This design was run with a modified .lib file in place of the original IHP SG13G2 PDK's. Gate delays, capacitances and power were changed (see the excerpt below), so these are not the results of the original IHP SG13G2. The PDK's .lef, .gds and wire RC files are unchanged.

## src/rtl/scalar_core_pkg.sv

```systemverilog
// Shared types and constants for the scalar core: opcodes, FSM states,
// flag bit positions and instruction field positions.
package scalar_core_pkg;

    typedef enum logic [3:0] {
        OP_NOP = 4'h0,
        OP_JMP = 4'h1,
        OP_LD  = 4'h2,
        OP_ST  = 4'h3,
        OP_MOV = 4'h4,
        OP_ADD = 4'h5,
        OP_SUB = 4'h6,
        OP_LDI = 4'h7,
        OP_CFR = 4'h8,
        OP_BZ  = 4'h9,
        OP_MUL = 4'hA,
        OP_HLT = 4'hF
    } opcode_e;

    typedef enum logic [1:0] {
        ST_FETCH,
        ST_EXEC,
        ST_MEM,
        ST_HALT
    } state_e;

    // flags = {Z,N,C,V}
    localparam int FLAG_Z = 3;
    localparam int FLAG_N = 2;
    localparam int FLAG_C = 1;
    localparam int FLAG_V = 0;

    localparam int OP_LSB  = 12;
    localparam int RD_LSB  = 8;
    localparam int RS_LSB  = 4;
    localparam int IMM_LSB = 0;
    localparam int IMM_W   = 8;

endpackage

```

## src/rtl/scalar_core_alu.sv

```systemverilog
// Combinational add/sub (and optional unsigned multiply) with Z/N/C/V flags.
// The multiplier exists only when SCALAR_CORE_MUL_EN is defined.
module scalar_core_alu
    import scalar_core_pkg::*;
#(
    parameter int DW = 16
) (
    input  opcode_e         op,
    input  logic [DW-1:0]   a,
    input  logic [DW-1:0]   b,
    output logic [DW-1:0]   result,
    output logic [3:0]      flags
);

    logic [DW:0] sum;
    logic [DW:0] diff;
    logic        carry;
    logic        ovf;

    assign sum  = {1'b0, a} + {1'b0, b};
    assign diff = {1'b0, a} - {1'b0, b};

`ifdef SCALAR_CORE_MUL_EN
    logic [2*DW-1:0] prod;
    assign prod = {{DW{1'b0}}, a} * {{DW{1'b0}}, b};
`endif

    always_comb begin
        result = sum[DW-1:0];
        carry  = sum[DW];
        ovf    = (a[DW-1] == b[DW-1]) && (sum[DW-1] != a[DW-1]);
        case (op)
            // carry is inverted borrow so C=1 means a >= b unsigned
            OP_SUB: begin
                result = diff[DW-1:0];
                carry  = ~diff[DW];
                ovf    = (a[DW-1] != b[DW-1]) && (diff[DW-1] != a[DW-1]);
            end
`ifdef SCALAR_CORE_MUL_EN
            OP_MUL: begin
                result = prod[DW-1:0];
                carry  = |prod[2*DW-1:DW];
                ovf    = 1'b0;
            end
`endif
            default: ;
        endcase
        flags         = '0;
        flags[FLAG_Z] = (result == '0);
        flags[FLAG_N] = result[DW-1];
        flags[FLAG_C] = carry;
        flags[FLAG_V] = ovf;
    end

endmodule

```

## src/rtl/scalar_core.sv

```systemverilog
// Multi-cycle scalar core: FETCH -> EXEC [-> MEM] -> FETCH, HLT parks in HALT.
// Define SCALAR_CORE_MUL_EN to turn opcode A into an unsigned MUL.
module scalar_core
    import scalar_core_pkg::*;
#(
    parameter int DW   = 16,
    parameter int AW   = 16,
    parameter int NREG = 4
) (
    input  logic          clk,
    input  logic          rst,
    output logic          mem_req,
    output logic          mem_we,
    output logic [AW-1:0] mem_addr,
    output logic [DW-1:0] mem_wdata,
    input  logic [DW-1:0] mem_rdata,
    input  logic          mem_ack,
    output logic [3:0]    flags,
    output logic          halted
);

    localparam int RIW = $clog2(NREG);

    state_e           state, state_n;
    logic [AW-1:0]    pc;
    opcode_e          op_r;
    logic [RIW-1:0]   rd_r;
    logic [IMM_W-1:0] imm_r;
    logic [RIW-1:0]   rs;
    logic [DW-1:0]    regs [NREG];
    logic [3:0]       flag_r;
    logic [DW-1:0]    rd_val, rs_val, alu_res;
    logic [3:0]       alu_flags;

    // rs overlaps the upper nibble of imm8, so it is recovered from imm_r
    assign rs     = imm_r[RS_LSB-IMM_LSB +: RIW];
    assign rd_val = regs[rd_r];
    assign rs_val = regs[rs];
    assign flags  = flag_r;
    assign halted = (state == ST_HALT);

    scalar_core_alu #(.DW(DW)) u_alu (
        .op     (op_r),
        .a      (rd_val),
        .b      (rs_val),
        .result (alu_res),
        .flags  (alu_flags)
    );

    always_ff @(posedge clk or posedge rst) begin
        if (rst) state <= ST_FETCH;
        else     state <= state_n;
    end

    always_comb begin
        state_n   = state;
        mem_req   = 1'b0;
        mem_we    = 1'b0;
        mem_addr  = '0;
        mem_wdata = '0;
        case (state)
            ST_FETCH: begin
                mem_req  = 1'b1;
                mem_addr = pc;
                if (mem_ack) state_n = ST_EXEC;
            end
            ST_EXEC: begin
                case (op_r)
                    OP_LD, OP_ST: state_n = ST_MEM;
                    OP_HLT:       state_n = ST_HALT;
                    default:      state_n = ST_FETCH;
                endcase
            end
            ST_MEM: begin
                mem_req = 1'b1;
                if (op_r == OP_ST) begin
                    mem_we    = 1'b1;
                    mem_addr  = AW'(rd_val);
                    mem_wdata = rs_val;
                end else begin
                    mem_addr  = AW'(rs_val);
                end
                if (mem_ack) state_n = ST_FETCH;
            end
            default: ;
        endcase
        // reset must kill a pending request without waiting for a clock
        if (rst) begin
            mem_req   = 1'b0;
            mem_we    = 1'b0;
            mem_addr  = '0;
            mem_wdata = '0;
        end
    end

    always_ff @(posedge clk or posedge rst) begin
        if (rst) begin
            pc     <= '0;
            op_r   <= OP_NOP;
            rd_r   <= '0;
            imm_r  <= '0;
            flag_r <= '0;
            for (int i = 0; i < NREG; i++) regs[i] <= '0;
        end else begin
            case (state)
                ST_FETCH: if (mem_ack) begin
                    op_r  <= opcode_e'(mem_rdata[OP_LSB +: 4]);
                    rd_r  <= mem_rdata[RD_LSB +: RIW];
                    imm_r <= mem_rdata[IMM_LSB +: IMM_W];
                    pc    <= pc + AW'(1);
                end
                ST_EXEC: begin
                    case (op_r)
                        OP_JMP: pc <= AW'(rs_val);
                        OP_BZ:  if (flag_r[FLAG_Z]) pc <= AW'(rs_val);
                        OP_MOV: regs[rd_r] <= rs_val;
                        OP_ADD, OP_SUB: begin
                            regs[rd_r] <= alu_res;
                            flag_r     <= alu_flags;
                        end
`ifdef SCALAR_CORE_MUL_EN
                        OP_MUL: begin
                            regs[rd_r] <= alu_res;
                            flag_r     <= alu_flags;
                        end
`endif
                        OP_LDI: regs[rd_r] <= DW'(imm_r);
                        OP_CFR: regs[rd_r] <= DW'(flag_r);
                        default: ;
                    endcase
                end
                ST_MEM: if (mem_ack && op_r == OP_LD) regs[rd_r] <= mem_rdata;
                default: ;
            endcase
        end
    end

endmodule

```

## config.mk

```make
export PLATFORM = ihp-sg13g2
export DESIGN_NAME = scalar_core
export DESIGN_NICKNAME = d
export VERILOG_FILES = /design/src/rtl/scalar_core_pkg.sv /design/src/rtl/scalar_core_alu.sv /design/src/rtl/scalar_core.sv
export SDC_FILE = /design/constraint.sdc
export NUM_CORES = 1
export LEC_CHECK = 0
export ABC_AREA = 0
export BUFFER_PORTS_ARGS = -buffer_cell sg13g2_buf_2
export CORE_MARGIN = 20
export CORE_UTILIZATION = 39
export DETAILED_ROUTE_END_ITERATION = 12
export LIB_FILES = /design/modified/sg13g2_stdcell_typ_1p20V_25C.lib
export PLACE_DENSITY = 0.57
export SLEW_MARGIN = 25
export SYNTH_ARGS = -nofsm -noshare
export SYNTH_HDL_FRONTEND = slang
export SYNTH_SLANG_ARGS = --single-unit
```

## constraint.sdc

```tcl
create_clock -name clk -period 3.1 [get_ports clk]
set_input_delay 0.31 -clock clk [delete_from_list [all_inputs] [get_ports clk]]
set_output_delay 0.31 -clock clk [all_outputs]
set_load 0.01 [all_outputs]
```

## ihp-sg13g2_excerpts/config.mk

```make
# Some lines of ihp-sg13g2/config.mk
# A value set with ?= is a default, which the design's own settings replace.
export DONT_USE_CELLS += \
sg13g2_lgcp_1 \
sg13g2_sighold \
sg13g2_slgcp_1 \
sg13g2_dfrbp_2
export CORE_MARGIN ?= 17.5
export PLACE_DENSITY ?= 0.65
export MIN_ROUTING_LAYER    ?= Metal2
export MAX_ROUTING_LAYER    ?= Metal5
```

## ihp-sg13g2_excerpts/tech.lef

```lef
# Some lines of ihp-sg13g2/lef/sg13g2_tech.lef
LAYER Metal1
  TYPE ROUTING ;
  DIRECTION HORIZONTAL ;
  PITCH 0.42 ;
  WIDTH 0.16 ;
END Metal1
LAYER Metal2
  TYPE ROUTING ;
  DIRECTION VERTICAL ;
  PITCH 0.48 ;
  WIDTH 0.20 ;
END Metal2
LAYER Metal3
  TYPE ROUTING ;
  DIRECTION HORIZONTAL ;
  PITCH 0.42 ;
  WIDTH 0.20 ;
END Metal3
LAYER Metal4
  TYPE ROUTING ;
  DIRECTION VERTICAL ;
  PITCH 0.48 ;
  WIDTH 0.20 ;
END Metal4
LAYER Metal5
  TYPE ROUTING ;
  DIRECTION HORIZONTAL ;
  PITCH 0.42 ;
  WIDTH 0.20 ;
END Metal5
# Some lines of ihp-sg13g2/lef/sg13g2_stdcell.lef
SITE CoreSite
  CLASS CORE ;
  SIZE 0.48 BY 3.78 ;
END CoreSite
```

## ihp-sg13g2_excerpts/setRC.tcl

```tcl
# Some lines of ihp-sg13g2/setRC.tcl
# Resistance in kohm and capacitance in pF, per um of wire. Final timing uses extracted values instead.
set_layer_rc -layer Metal2 -resistance 2.53519E-03 -capacitance 1.69121E-04
set_layer_rc -layer Metal3 -resistance 1.54329E-03 -capacitance 1.82832E-04
set_layer_rc -layer Metal4 -resistance 6.31424E-04 -capacitance 1.66454E-04
set_layer_rc -layer Metal5 -resistance 6.84051E-04 -capacitance 8.57431E-05
set_wire_rc -signal -resistance 2.07259E-03 -capacitance 1.73072E-04
set_wire_rc -clock -resistance 2.48603E-03 -capacitance 1.44812E-04
```

## ihp-sg13g2_excerpts/modified/cells.lib

```liberty
/* modified .lib (not the original values) */
/* Excerpt of the modified library that the flow read. It holds, for a selection of cell families,
   the type with the most instances after synthesis of the first run. Some cells of the worst setup
   path after synthesis of the first run are included. Some of that path's arcs have their delay
   table, with only the index points near the path's slews and loads. Of an arc's conditions, only
   those that set its delay on the path are kept. The other tables are samples, cut to their first
   index points. Everything else is left out. */
/* /design/modified/sg13g2_stdcell_typ_1p20V_25C.lib (modified) */
library (sg13g2_stdcell_typ_1p20V_25C) {
  delay_model : table_lookup;
  capacitive_load_unit (1,pf);
  leakage_power_unit : "1pW";
  time_unit : "1ns";
  voltage_unit : "1V";
  nom_voltage : 1.2;
  power_lut_template (POWER_7x7ds1) {
    variable_1 : input_transition_time;
    variable_2 : total_output_net_capacitance;
  }
  lu_table_template (TIMING_DELAY_7x7ds1) {
    variable_1 : input_net_transition;
    variable_2 : total_output_net_capacitance;
  }
  power_lut_template (passive_POWER_7x1ds1) {
    variable_1 : input_transition_time;
  }
  cell (sg13g2_a21oi_1) {
    area : 9.072;
    cell_leakage_power : 228.954;
    pin (Y) {
      direction : "output";
      function : "!((A1*A2)+B1)";
      max_capacitance : 0.3;
    }
    pin (A1) {
      direction : "input";
      capacitance : 0.00295364;
      rise_capacitance : 0.0029262;
      fall_capacitance : 0.00298108;
    }
    pin (A2) {
      direction : "input";
      capacitance : 0.0029885;
      rise_capacitance : 0.0030339;
      fall_capacitance : 0.0029431;
    }
    pin (B1) {
      direction : "input";
      capacitance : 0.00282072;
      rise_capacitance : 0.00288982;
      fall_capacitance : 0.00275163;
    }
  }
  cell (sg13g2_a22oi_1) {
    area : 10.8486;
    pin (Y) {
      direction : "output";
      function : "!((A1*A2)+(B1*B2))";
      max_capacitance : 0.3;
      timing () {
        related_pin : "B1";
        timing_sense : negative_unate;
        timing_type : combinational;
        when : "(A1 * !A2)";
        cell_rise (TIMING_DELAY_7x7ds1) {
          index_1 ("0.0186, 0.0966");
          index_2 ("0.001, 0.0234");
          values ( \
            "0.0587226, 0.194964", \
            "0.0902214, 0.231984" \
          );
        }
      }
    }
    pin (A1) {
      direction : "input";
      capacitance : 0.00304154;
      rise_capacitance : 0.00301896;
      fall_capacitance : 0.00306412;
    }
    pin (A2) {
      direction : "input";
      capacitance : 0.00303378;
      rise_capacitance : 0.00308412;
      fall_capacitance : 0.00298344;
    }
    pin (B1) {
      direction : "input";
      capacitance : 0.00297711;
      rise_capacitance : 0.00311155;
      fall_capacitance : 0.00284269;
    }
    pin (B2) {
      direction : "input";
      capacitance : 0.00295508;
      rise_capacitance : 0.00301721;
      fall_capacitance : 0.00289296;
    }
  }
  cell (sg13g2_and2_1) {
    area : 9.072;
    cell_leakage_power : 233.937;
    pin (X) {
      direction : "output";
      function : "(A*B)";
      max_capacitance : 0.3;
    }
    pin (A) {
      direction : "input";
      capacitance : 0.00251713;
      rise_capacitance : 0.00251893;
      fall_capacitance : 0.00251533;
    }
    pin (B) {
      direction : "input";
      capacitance : 0.00251076;
      rise_capacitance : 0.0025636;
      fall_capacitance : 0.00245791;
    }
  }
  cell (sg13g2_and4_2) {
    area : 16.3296;
    pin (X) {
      direction : "output";
      function : "(A*B*C*D)";
      max_capacitance : 0.6;
      timing () {
        related_pin : "C";
        timing_sense : positive_unate;
        timing_type : combinational;
        cell_rise (TIMING_DELAY_7x7ds1) {
          index_1 ("0.0186, 0.0966");
          index_2 ("0.001, 0.0468");
          values ( \
            "0.223179, 0.357422", \
            "0.26262, 0.397853" \
          );
        }
      }
    }
    pin (A) {
      direction : "input";
      capacitance : 0.00234993;
      rise_capacitance : 0.0023413;
      fall_capacitance : 0.00235858;
    }
    pin (B) {
      direction : "input";
      capacitance : 0.00246765;
      rise_capacitance : 0.0025064;
      fall_capacitance : 0.00242892;
    }
    pin (C) {
      direction : "input";
      capacitance : 0.00246549;
      rise_capacitance : 0.0025134;
      fall_capacitance : 0.00241757;
    }
    pin (D) {
      direction : "input";
      capacitance : 0.00247213;
      rise_capacitance : 0.00252936;
      fall_capacitance : 0.0024149;
    }
  }
  cell (sg13g2_buf_1) {
    area : 7.2576;
    cell_leakage_power : 118.039;
    pin (X) {
      direction : "output";
      function : "A";
      max_capacitance : 0.3;
    }
    pin (A) {
      direction : "input";
      capacitance : 0.00196915;
      rise_capacitance : 0.00199468;
      fall_capacitance : 0.00194362;
    }
  }
  cell (sg13g2_buf_16) {
    area : 45.36;
    pin (X) {
      direction : "output";
      function : "A";
      max_capacitance : 4.8;
      timing () {
        related_pin : "A";
        timing_sense : positive_unate;
        timing_type : combinational;
        cell_rise (TIMING_DELAY_7x7ds1) {
          index_1 ("0.0186, 0.0966");
          index_2 ("0.001, 0.3744, 0.624");
          values ( \
            "0.0833947, 0.193614, 0.259264", \
            "0.139479, 0.251476, 0.316989" \
          );
        }
      }
    }
    pin (A) {
      direction : "input";
      capacitance : 0.0148334;
      rise_capacitance : 0.0150821;
      fall_capacitance : 0.0145847;
    }
  }
  cell (sg13g2_dfrbpq_1) {
    area : 48.9888;
    cell_leakage_power : 1000.61;
    pin (Q) {
      direction : "output";
      function : "IQ";
      max_capacitance : 0.3;
      timing () {
        related_pin : "CLK";
        timing_sense : non_unate;
        timing_type : rising_edge;
        cell_rise (TIMING_DELAY_7x7ds1) {
          index_1 ("0.0186, 0.0966");
          index_2 ("0.001, 0.0234");
          values ( \
            "0.137555, 0.194969", \
            "0.170617, 0.228538" \
          );
        }
      }
    }
    pin (CLK) {
      direction : "input";
      capacitance : 0.00254811;
      rise_capacitance : 0.0027318;
      fall_capacitance : 0.00233379;
      internal_power () {
        rise_power (passive_POWER_7x1ds1) {
          index_1 ("0.0186, 0.0966, 0.174");
          values ( \
            "0.00695948, 0.00671611, 0.00673275" \
          );
        }
      }
    }
    pin (D) {
      direction : "input";
      capacitance : 0.00130605;
      rise_capacitance : 0.00129677;
      fall_capacitance : 0.00131534;
    }
    pin (RESET_B) {
      direction : "input";
      capacitance : 0.00467973;
      rise_capacitance : 0.00468886;
      fall_capacitance : 0.00467211;
    }
    ff (IQ,IQN) {
      clear : "RESET_B'";
      clocked_on : "CLK";
      next_state : "D";
    }
  }
  cell (sg13g2_inv_1) {
    area : 5.4432;
    cell_leakage_power : 101.435;
    pin (Y) {
      direction : "output";
      function : "!(A)";
      max_capacitance : 0.3;
      timing () {
        related_pin : "A";
        timing_sense : negative_unate;
        timing_type : combinational;
        cell_rise (TIMING_DELAY_7x7ds1) {
          index_1 ("0.0186, 0.0966");
          index_2 ("0.001, 0.0234");
          values ( \
            "0.0277623, 0.114611", \
            "0.0537751, 0.171962" \
          );
        }
      }
    }
    pin (A) {
      direction : "input";
      capacitance : 0.00298215;
      rise_capacitance : 0.00303597;
      fall_capacitance : 0.00292834;
    }
  }
  cell (sg13g2_mux2_1) {
    area : 18.144;
    cell_leakage_power : 431.093;
    pin (X) {
      direction : "output";
      function : "(!S*A0)+(S*A1)";
      max_capacitance : 0.3;
      internal_power () {
        related_pin : "S";
        rise_power (POWER_7x7ds1) {
          index_1 ("0.0186, 0.0966");
          index_2 ("0.001, 0.0234");
          values ( \
            "0.0084414, 0.00879535", \
            "0.00835645, 0.00869246" \
          );
        }
      }
    }
    pin (A0) {
      direction : "input";
      capacitance : 0.00266933;
      rise_capacitance : 0.00271009;
      fall_capacitance : 0.00262856;
    }
    pin (A1) {
      direction : "input";
      capacitance : 0.00276923;
      rise_capacitance : 0.00280982;
      fall_capacitance : 0.00272863;
    }
    pin (S) {
      direction : "input";
      capacitance : 0.0048483;
      rise_capacitance : 0.00489273;
      fall_capacitance : 0.00480387;
    }
  }
  cell (sg13g2_mux4_1) {
    area : 38.1024;
    pin (X) {
      direction : "output";
      function : "(A0*(!S0*!S1))+(A1*(S0*!S1))+(A2*(!S0*S1))+(A3*(S0*S1))";
      max_capacitance : 0.3;
      timing () {
        related_pin : "S0";
        timing_sense : negative_unate;
        timing_type : combinational;
        when : "(A2 * !A3 * S1)";
        cell_fall (TIMING_DELAY_7x7ds1) {
          index_1 ("0.0186, 0.0966");
          index_2 ("0.001, 0.0234");
          values ( \
            "0.286407, 0.405395", \
            "0.344609, 0.46339" \
          );
        }
      }
    }
    pin (A0) {
      direction : "input";
      capacitance : 0.0026711;
      rise_capacitance : 0.00271284;
      fall_capacitance : 0.00262936;
    }
    pin (A1) {
      direction : "input";
      capacitance : 0.00264935;
      rise_capacitance : 0.00268853;
      fall_capacitance : 0.00261018;
    }
    pin (A2) {
      direction : "input";
      capacitance : 0.00266981;
      rise_capacitance : 0.00270989;
      fall_capacitance : 0.00262973;
    }
    pin (A3) {
      direction : "input";
      capacitance : 0.0027291;
      rise_capacitance : 0.00276805;
      fall_capacitance : 0.00269013;
    }
    pin (S0) {
      direction : "input";
      capacitance : 0.00791883;
      rise_capacitance : 0.00943743;
      fall_capacitance : 0.00640022;
    }
    pin (S1) {
      direction : "input";
      capacitance : 0.00481733;
      rise_capacitance : 0.00487037;
      fall_capacitance : 0.00476429;
    }
  }
  cell (sg13g2_nand2_1) {
    area : 7.2576;
    cell_leakage_power : 118.619;
    pin (Y) {
      direction : "output";
      function : "!(A*B)";
      max_capacitance : 0.3;
      timing () {
        related_pin : "A";
        timing_sense : negative_unate;
        timing_type : combinational;
        cell_rise (TIMING_DELAY_7x7ds1) {
          index_1 ("0.0186, 0.0966");
          index_2 ("0.001, 0.0234, 0.039");
          values ( \
            "0.0311237, 0.118999, 0.178232", \
            "0.0598767, 0.177433, 0.238779" \
          );
        }
      }
    }
    pin (A) {
      direction : "input";
      capacitance : 0.00297251;
      rise_capacitance : 0.00301547;
      fall_capacitance : 0.00292955;
    }
    pin (B) {
      direction : "input";
      capacitance : 0.00306746;
      rise_capacitance : 0.00318891;
      fall_capacitance : 0.00294601;
    }
  }
  cell (sg13g2_nor2_1) {
    area : 7.2576;
    cell_leakage_power : 101.996;
    pin (Y) {
      direction : "output";
      function : "!(A+B)";
      max_capacitance : 0.3;
      timing () {
        related_pin : "A";
        timing_sense : negative_unate;
        timing_type : combinational;
        cell_rise (TIMING_DELAY_7x7ds1) {
          index_1 ("0.0186, 0.0966, 0.174");
          index_2 ("0.001, 0.0234, 0.039");
          values ( \
            "0.0373336, 0.153896, 0.233799", \
            "0.0583934, 0.181596, 0.261768", \
            "0.0698365, 0.205764, 0.286959" \
          );
        }
      }
    }
    pin (A) {
      direction : "input";
      capacitance : 0.00361841;
      rise_capacitance : 0.00358449;
      fall_capacitance : 0.00365232;
    }
    pin (B) {
      direction : "input";
      capacitance : 0.00347368;
      rise_capacitance : 0.0035614;
      fall_capacitance : 0.00338595;
    }
  }
  cell (sg13g2_o21ai_1) {
    area : 9.072;
    cell_leakage_power : 134.238;
    pin (Y) {
      direction : "output";
      function : "!((A1+A2)*B1)";
      max_capacitance : 0.3;
      timing () {
        related_pin : "A1";
        timing_sense : negative_unate;
        timing_type : combinational;
        cell_fall (TIMING_DELAY_7x7ds1) {
          index_1 ("0.174, 0.3294, 0.6408");
          index_2 ("0.001, 0.0234, 0.039");
          values ( \
            "0.0943803, 0.216613, 0.287756", \
            "0.117044, 0.267276, 0.346449", \
            "0.144472, 0.344881, 0.440862" \
          );
        }
      }
      internal_power () {
        related_pin : "B1";
        rise_power (POWER_7x7ds1) {
          index_1 ("0.0186, 0.0966");
          index_2 ("0.001, 0.0234, 0.039");
          values ( \
            "0.0012946, 0.00168719, 0.00168136", \
            "0.00117737, 0.00150676, 0.00153655" \
          );
        }
      }
    }
    pin (A1) {
      direction : "input";
      capacitance : 0.00350641;
      rise_capacitance : 0.00360275;
      fall_capacitance : 0.00341008;
    }
    pin (A2) {
      direction : "input";
      capacitance : 0.00347422;
      rise_capacitance : 0.00366864;
      fall_capacitance : 0.00327981;
    }
    pin (B1) {
      direction : "input";
      capacitance : 0.00333802;
      rise_capacitance : 0.0034316;
      fall_capacitance : 0.00324443;
    }
  }
  cell (sg13g2_or2_1) {
    area : 9.072;
    cell_leakage_power : 141.321;
    pin (X) {
      direction : "output";
      function : "(A+B)";
      max_capacitance : 0.3;
    }
    pin (A) {
      direction : "input";
      capacitance : 0.00291312;
      rise_capacitance : 0.00290197;
      fall_capacitance : 0.00292426;
    }
    pin (B) {
      direction : "input";
      capacitance : 0.0027106;
      rise_capacitance : 0.00277177;
      fall_capacitance : 0.00264942;
    }
  }
  cell (sg13g2_or3_2) {
    area : 14.5152;
    pin (X) {
      direction : "output";
      function : "(A+B+C)";
      max_capacitance : 0.6;
      timing () {
        related_pin : "A";
        timing_sense : positive_unate;
        timing_type : combinational;
        cell_fall (TIMING_DELAY_7x7ds1) {
          index_1 ("0.0186, 0.0966");
          index_2 ("0.001, 0.0468, 0.078");
          values ( \
            "0.20053, 0.30939, 0.358493", \
            "0.23326, 0.342829, 0.391931" \
          );
        }
      }
    }
    pin (A) {
      direction : "input";
      capacitance : 0.00305111;
      rise_capacitance : 0.0030609;
      fall_capacitance : 0.00304132;
    }
    pin (B) {
      direction : "input";
      capacitance : 0.00297542;
      rise_capacitance : 0.00301647;
      fall_capacitance : 0.00293436;
    }
    pin (C) {
      direction : "input";
      capacitance : 0.00282812;
      rise_capacitance : 0.0029441;
      fall_capacitance : 0.00271214;
    }
  }
  cell (sg13g2_xnor2_1) {
    area : 14.5152;
    cell_leakage_power : 206.453;
    pin (Y) {
      direction : "output";
      function : "!(A^B)";
      max_capacitance : 0.3;
      timing () {
        related_pin : "B";
        timing_sense : non_unate;
        timing_type : combinational;
        cell_fall (TIMING_DELAY_7x7ds1) {
          index_1 ("0.0186, 0.0966");
          index_2 ("0.001, 0.0234");
          values ( \
            "0.0458912, 0.150752", \
            "0.0742837, 0.190924" \
          );
        }
      }
    }
    pin (A) {
      direction : "input";
      capacitance : 0.00489096;
      rise_capacitance : 0.00491983;
      fall_capacitance : 0.00486208;
    }
    pin (B) {
      direction : "input";
      capacitance : 0.00442683;
      rise_capacitance : 0.00444536;
      fall_capacitance : 0.0044083;
    }
  }
}
```

Results with the modified .lib:
# The excerpt's cells in the synthesized netlist of the first run
# synth_cells_by_type
cell	n	total_area_um2
o21ai_1	129	1170.3
nand2_1	114	827.4
dfrbpq_1	100	4898.9
nor2_1	71	515.3
mux2_1	60	1088.6
buf_1	58	420.9
a21oi_1	54	489.9
and2_1	41	372.0
inv_1	40	217.7
a22oi_1	34	368.9
mux4_1	32	1219.3
xnor2_1	20	290.3
or2_1	14	127.0
buf_16	5	226.8
and4_2	1	16.3
or3_2	1	14.5
types not in the excerpt (25)	237	2654.5
all cells	1011	14918.5

# Cell delays on the worst setup path before layout of the first run
# No wires, ideal clock.
# synth_launch
path_type	reg-to-reg
launch_clock_arrival_ns	0.0000
# synth_path_arcs
cell	pins	edges	in_slew_ns	load_pF	arc_delay_ns	t_out_ns
dfrbpq_1	CLK to Q	rise to rise	0.0000	0.0151	0.1657	0.1657
buf_16	A to X	rise to rise	0.0627	0.0723	0.1363	0.3020
buf_16	A to X	rise to rise	0.0501	0.0721	0.1271	0.4291
mux4_1	S0 to X	rise to fall	0.0492	0.0073	0.3428	0.7720
buf_8	A to X	fall to fall	0.0761	0.0272	0.1487	0.9206
and2_2	A to X	fall to fall	0.0412	0.0063	0.1200	1.0406
a221oi_1	B2 to Y	fall to rise	0.0361	0.0029	0.1348	1.1754
or2_1	A to X	rise to rise	0.1152	0.0025	0.1246	1.2999
and4_2	C to X	rise to rise	0.0297	0.0090	0.2523	1.5522
a221oi_1	A2 to Y	rise to fall	0.0732	0.0030	0.0905	1.6427
or3_2	A to X	fall to fall	0.0723	0.0139	0.2538	1.8965
a22oi_1	B1 to Y	fall to rise	0.0697	0.0044	0.1008	1.9973
xnor2_1	B to Y	rise to fall	0.0863	0.0082	0.1076	2.1050
a221oi_1	B1 to Y	fall to rise	0.0762	0.0144	0.2438	2.3488
o21ai_1	A1 to Y	rise to fall	0.2551	0.0013	0.1081	2.4569
# synth_capture
arrival_ns	2.4569
required_ns	2.9838
slack_ns	0.5269

Results with the modified .lib:
==> results of run 1 <==
==> worst paths after layout <==
kind                                 end     from  slack (ns)
min in group asynchronous       flags[0]      rst        0.52
worst max-delay path            regs[47]  rd_r[1]        0.19
max in group asynchronous       imm_r[7]      rst        1.74
worst min-delay path            state[0]  mem_ack        0.10
worst max register to register  regs[47]  rd_r[1]        0.19
worst min register to register    pc[10]   pc[10]        0.28
==> what timing repair did <==
action,CTS,global route
resized for setup,0,29
endpoints found under the setup margin,0,53
setup buffers,0,23
hold endpoints to repair,0,0
==> cells in the final DEF, fill, tap and decap left out, types with 52 or more instances in the layout <==
cell type  count
buf_1        154
o21ai_1      129
nand2_1      113
dfrbpq_1      96
buf_2         76
nor2_1        71
mux2_1        60
nand3_1       56
a21oi_1       53
inv_1         52
==> per-layer routing <==
layer   up-vias  global-route usage (%)  routed length, um
Metal5        -                       0                  1
Metal4        2                       0               1090
Metal3      167                    14.8              17200
Metal2     3573                    19.3              16900
Metal1     3939                       -                  -
==> synth_stat cells (4+ instances only) <==
master / instances / area (um^2)
o21ai_1: 129 / 1170
nand2_1: 114 / 827
dfrbpq_1: 100 / 4900
nor2_1: 71 / 515
mux2_1: 60 / 1090
buf_1: 58 / 421
nand3_1: 56 / 508
a21oi_1: 54 / 490
and2_1: 41 / 372
inv_1: 40 / 218
a22oi_1: 34 / 369
mux4_1: 32 / 1220
nand2b_1: 31 / 281
buf_2: 25 / 227
a221oi_1: 20 / 290
xnor2_1: 20 / 290
or2_1: 14 / 127
a21o_1: 13 / 165
buf_4: 13 / 189
nor2b_1: 13 / 118
nor3_1: 13 / 118
xor2_1: 10 / 145
buf_8: 8 / 189
buf_16: 5 / 227
nand4_1: 5 / 54.4
and3_2: 4 / 50.8
==> layout make-up <==
cell class | instances | share of cell area, %
multi-input cells | 759 | 51.7
inverters | 43 | 1.45
clock buffers | 17 | 4.54
clock inverters | 12 | 0.396
repair buffers | 239 | 12.2
flip-flops and latches | 100 | 29.7
==> state kept, by name, summed over array words and instances, names as in the netlist <==
signal	flops
flags	4
regs	64
rd_r	2
op_r	4
imm_r	8
state	2
pc	16
==> cell families after synthesis <==
kind of cell	Yosys count
AOI/OAI and AO/OA	251
DFF	100
and+or+nand+nor	385
muxes	93
buffers and inverters	152
xor gates and xnor gates	30
==> worst max-delay path: cells and delay by family (launching register included) <==
| family | cells | cell delay, ns |
|---|---|---|
| buffers and inverters | 3 | 0.56 |
| AOI/OAI and AO/OA | 5 | 0.64 |
| muxes | 1 | 0.44 |
| DFF | 1 | 0.24 |
| and+or+nand+nor | 4 | 0.82 |
| xor gates and xnor gates | 1 | 0.12 |
==> through the flow <==
stage	setup WS [ns]	hold slack, ns	area [um^2]	utilization (%)	cells
2_1_floorplan	0.522	0.246	14900	-	1011
3_3_place_gp	0.0552	0.263	15400	40.8	1118
3_5_place_dp	0.0818	0.267	15400	40.8	1118
4_1_cts	0.0609	0.0693	16200	43.0	1147
5_1_grt	0.00811	0.0797	16500	43.9	1170
6_report	0.192	0.102	16500	43.9	1170
==> flow_metrics.env, run 1 <==
export IMPL_ys_ff_latch=100
export IMPL_rsz0062_at_grt="false"
export IMPL_die_y_um=236
export IMPL_start_kind="flip-flop"
export IMPL_min_path_type="input pin to flip-flop"
export IMPL_cpMostUsedCell="a221oi_1"
export IMPL_syn_inst=1011
export IMPL_fin_tns_setup_ns=0
export IMPL_whs_path_depth=3
export IMPL_ys_warn_count=1
export IMPL_drv_cap=0
export IMPL_antenna_found_initial=0
export IMPL_drv_fanout=1
export IMPL_critPathKind="flip-flop to flip-flop"
export IMPL_coreArea_mm2=0.0377
export IMPL_synthSimpleGateAreaFrac_pct=21.9
export IMPL_synth_compound_area_share_pct=16.8
export IMPL_drive_gt1_share_pct=11.0
export IMPL_antennaDiodeCount=0
export IMPL_rows=51
export IMPL_die_area_mm2=0.0555
export IMPL_violations="fanout limit"
export IMPL_syn_area_mm2=0.0149
export IMPL_hold_buffers=0
export IMPL_wl_per_cell_um=30.1
export IMPL_tightest_slew_ns=0.545
export IMPL_cts_root_buf="buf_8"
export IMPL_ys_seq_area_share_pct=32.8
export IMPL_drt_iter0_drc=425
export IMPL_multi_input_area_mm2=0.00854
export IMPL_final_nets=1179
export IMPL_cpPeakStageDelay_ns=0.44
export IMPL_taps=0
export IMPL_dp_hpwl_mm=28.4
export IMPL_cp_required_ns=3.45
export IMPL_cts_sinks=100
export IMPL_synth_main_ff_cell="dfrbpq_1"
export IMPL_grt_ovfl_total=0
export IMPL_clock_latency_ns=0.45
export IMPL_layout_min_cycle_time_ns=2.91
export IMPL_skew_ns=0.00745
export IMPL_hold_viol=0
export IMPL_status="complete, but fails checks"
export IMPL_clock_fmax_ghz=0.344
export IMPL_drv_slew=0
export IMPL_via_count=7681
export IMPL_synth_xor_area_share_pct=2.92
export IMPL_crit_fanout=7
export IMPL_relSlewSlack_pct=78.3
export IMPL_cp_cell_sequence="buf_8, mux4_1, buf_1, or2_1, nand4_1, a21o_1, and4_2, a221oi_1, or3_2, a22oi_1, xnor2_1, a221oi_1, buf_2, o21ai_1"
export IMPL_nFillCells=2354
export IMPL_r2r_cells=14
export IMPL_finalCritPeriodShare_pct=93.8
export IMPL_slowest_stage="mux4_1"
export IMPL_synth_fp_nets=1030
export IMPL_cts_buffers=17
export IMPL_initial_utilization_pct=39.6
export IMPL_viasPerCell=6.56
export IMPL_synth_comb_area_leader="simple AND/OR/NAND/NOR gates"
export IMPL_crit_path_end_kind="flip-flop"
export IMPL_numPortBuffers=57
export IMPL_htree_levels=4
export IMPL_syn_avg_cell_area_um2=14.8
export IMPL_drtPass1Iterations=5
export IMPL_clk_pin_slew_ns=0.05
export IMPL_arrival_ns=3.25
export IMPL_remaining_drc_errors=0
export IMPL_grt_pass1_wl_mm=53.6
export IMPL_synth_mux_area_share_pct=15.6
export IMPL_ant_nets=0
export IMPL_die_w_um=236
export IMPL_grt_pass1_vias=7794
export IMPL_seqCellArea_mm2=0.00491
export IMPL_clk_path_buf_depth=2
export IMPL_grt_max_degree=17
export IMPL_cts_tree="built"
export IMPL_grt_usage_pct=8.43
export IMPL_synthToLayoutAreaGrowth_pct=10.7
export IMPL_finalWeightedCongestion=0.479
export IMPL_setup_violations=0
export IMPL_synth_cell_types=41
export IMPL_drt_wl_total_mm=35.2
export IMPL_pin_count=58
Power of run 1 is left out: the tool's default activity adds up to more than one toggle a clock period on the data nets, which glitch-free logic cannot reach.
==> run 2, diff against run 1 <==
Settings changed: GPL_ROUTABILITY_DRIVEN from default to 0, GPL_TIMING_DRIVEN from default to 0.
Results with the modified .lib:
==> run 2 against run 1 <==
  * Clock-buffer cell count unchanged
  * Highest routed layer unchanged
  * Global-route usage increased by 1.2 points
  * Routed wire length increased by 15%
  * The run ends with fanout limit, setup timing unresolved
  * Die area unchanged
  * Sequential share of layout area decreased by 2.4 points
  * Worst hold slack improved by 0.0015 ns
  * Register-to-register slack got worse by 0.19 ns
==> flow_metrics.env, run 2 (synthesis gave the netlist of run 1 again) <==
export IMPL_cpPeakStageDelay_ns=0.40
export IMPL_ant_nets=0
export IMPL_drv_slew=0
export IMPL_wl_per_cell_um=32.3
export IMPL_rsz0062_at_grt="true"
export IMPL_finalCritPeriodShare_pct=100
export IMPL_cp_cell_sequence="buf_8, mux4_1, buf_8, buf_16, a21oi_1, nor3_1, a221oi_1, buf_2, buf_1, nand2_1, mux2_1, xnor2_1, or3_1, nor4_1, nand4_1, o21ai_1"
export IMPL_grt_usage_pct=9.60
export IMPL_dp_cells=1151
export IMPL_top_register="regs"
export IMPL_antennaDiodeCount=0
export IMPL_initial_utilization_pct=39.6
export IMPL_fin_tns_setup_ns=-0.000685
export IMPL_status="complete, but fails checks"
export IMPL_cp_required_ns=3.44
export IMPL_hold_buffers=0
export IMPL_drive_gt1_share_pct=17.0
export IMPL_relSlewSlack_pct=78.0
export IMPL_cts_tree="built"
export IMPL_violations="fanout limit, setup timing"
export IMPL_die_area_mm2=0.0555
export IMPL_rows=51
export IMPL_place_area_mm2=0.0160
export IMPL_min_path_type="input pin to flip-flop"
export IMPL_largest_register_ffs=64
export IMPL_grt_max_degree=17
export IMPL_drtPass1Iterations=5
export IMPL_drt_wl_total_mm=40.6
export IMPL_tightest_slew_ns=0.552
export IMPL_cts_root_buf="buf_8"
export IMPL_cpMostUsedCell="buf_8"
export IMPL_pin_count=58
export IMPL_antenna_found_initial=0
export IMPL_stdcell_count=1256
export IMPL_remaining_drc_errors=0
export IMPL_grt_pass1_vias=8177
export IMPL_numPortBuffers=56
export IMPL_coreArea_mm2=0.0377
export IMPL_die_y_um=236
export IMPL_cts_buffers=17
export IMPL_final_cell_mix="buf_1, o21ai_1, nand2_1, buf_2, dfrbpq_1"
export IMPL_via_count=8291
export IMPL_slowest_stage="mux4_1"
export IMPL_drt_iter0_drc=506
export IMPL_dp_hpwl_mm=31.6
export IMPL_htree_levels=4
export IMPL_drv_fanout=1
export IMPL_setup_violations=1
export IMPL_crit_path_end_kind="flip-flop"
export IMPL_cts_sinks=100
export IMPL_die_w_um=236
export IMPL_viasPerCell=6.60
export IMPL_grt_pass1_wl_mm=59.9
export IMPL_grt_ovfl_total=0
export IMPL_final_area_mm2=0.0179
export IMPL_clock_latency_ns=0.46
export IMPL_clk_pin_slew_ns=0.05
export IMPL_critPathKind="flip-flop to flip-flop"
export IMPL_utilization_pct=47.6
export IMPL_skew_ns=0.0220
export IMPL_synthToLayoutAreaGrowth_pct=20.2
export IMPL_worst_slack_ns=-0.000685
export IMPL_drv_cap=0
export IMPL_taps=0
export IMPL_arrival_ns=3.44
export IMPL_final_common_cell="buf_1"
export IMPL_layout_min_cycle_time_ns=3.10
export IMPL_largestRegisters="regs: 64 flops, pc: 16 flops, imm_r: 8 flops"
export IMPL_clk_path_buf_depth=2
export IMPL_clock_fmax_ghz=0.323
export IMPL_crit_fanout=6
export IMPL_hold_viol=0
export IMPL_start_kind="flip-flop"
export IMPL_final_nets=1265
## run 2: worst max-delay path, delay by kind of cell (launching register included)
kind / cells / cell delay [ns]
flops: 1 / 0.17
compound gates: 3 / 0.44
simple gates: 5 / 0.81
xor+xnor: 1 / 0.17
buf+inv: 5 / 0.80
mux: 2 / 0.60
## run 2: worst paths after layout
path | from | end | slack [ns] | depth (start not counted)
hold / removal | mem_ack | state[0] | 0.10 | 3
max in group asynchronous | rst | regs[41] | 1.24 | 7
setup reg to reg | rd_r[0] | flags[3] | -0.0007 | 16
hold reg to reg | regs[58] | regs[58] | 0.28 | 2
min in group asynchronous | rst | pc[8] | 0.37 | 3
setup / recovery | rd_r[0] | flags[3] | -0.0007 | 16
## run 2: per-stage QoR
stage	worst slack, ns	hold slack [ns]
final	-0.000685	0.103
after global routing	-0.168	0.0520
after CTS	0.00304	0.0627
after detailed placement	-1.83	0.266
after global placement	-0.729	0.262
after floorplan	0.522	0.246
## run 2: cell type report
type	instances	area, um^2
fillers	2281	19700
multi-input cells	759	8630
flip-flops and latches	100	4900
repair buffers	226	2230
plain buffers	99	1110
clock buffers	17	749
inverters	43	243
clock inverters	12	65.3
## run 2: what timing repair did
item,CTS,global route
endpoints found under the hold margin,0,0
endpoints found under the setup margin,84,72
resized for setup,79,53
pin swaps,23,59
setup buffers,54,37
## run 2: layer usage
metal	GRT usage, %	wire, um	vias to the layer above
Metal3	16.5	19300	277
Metal4	0.0554	1810	10
Metal1	-	-	4126
Metal5	0	57	-
Metal2	22.4	19400	3878
Power of run 2 is left out for the same reason.
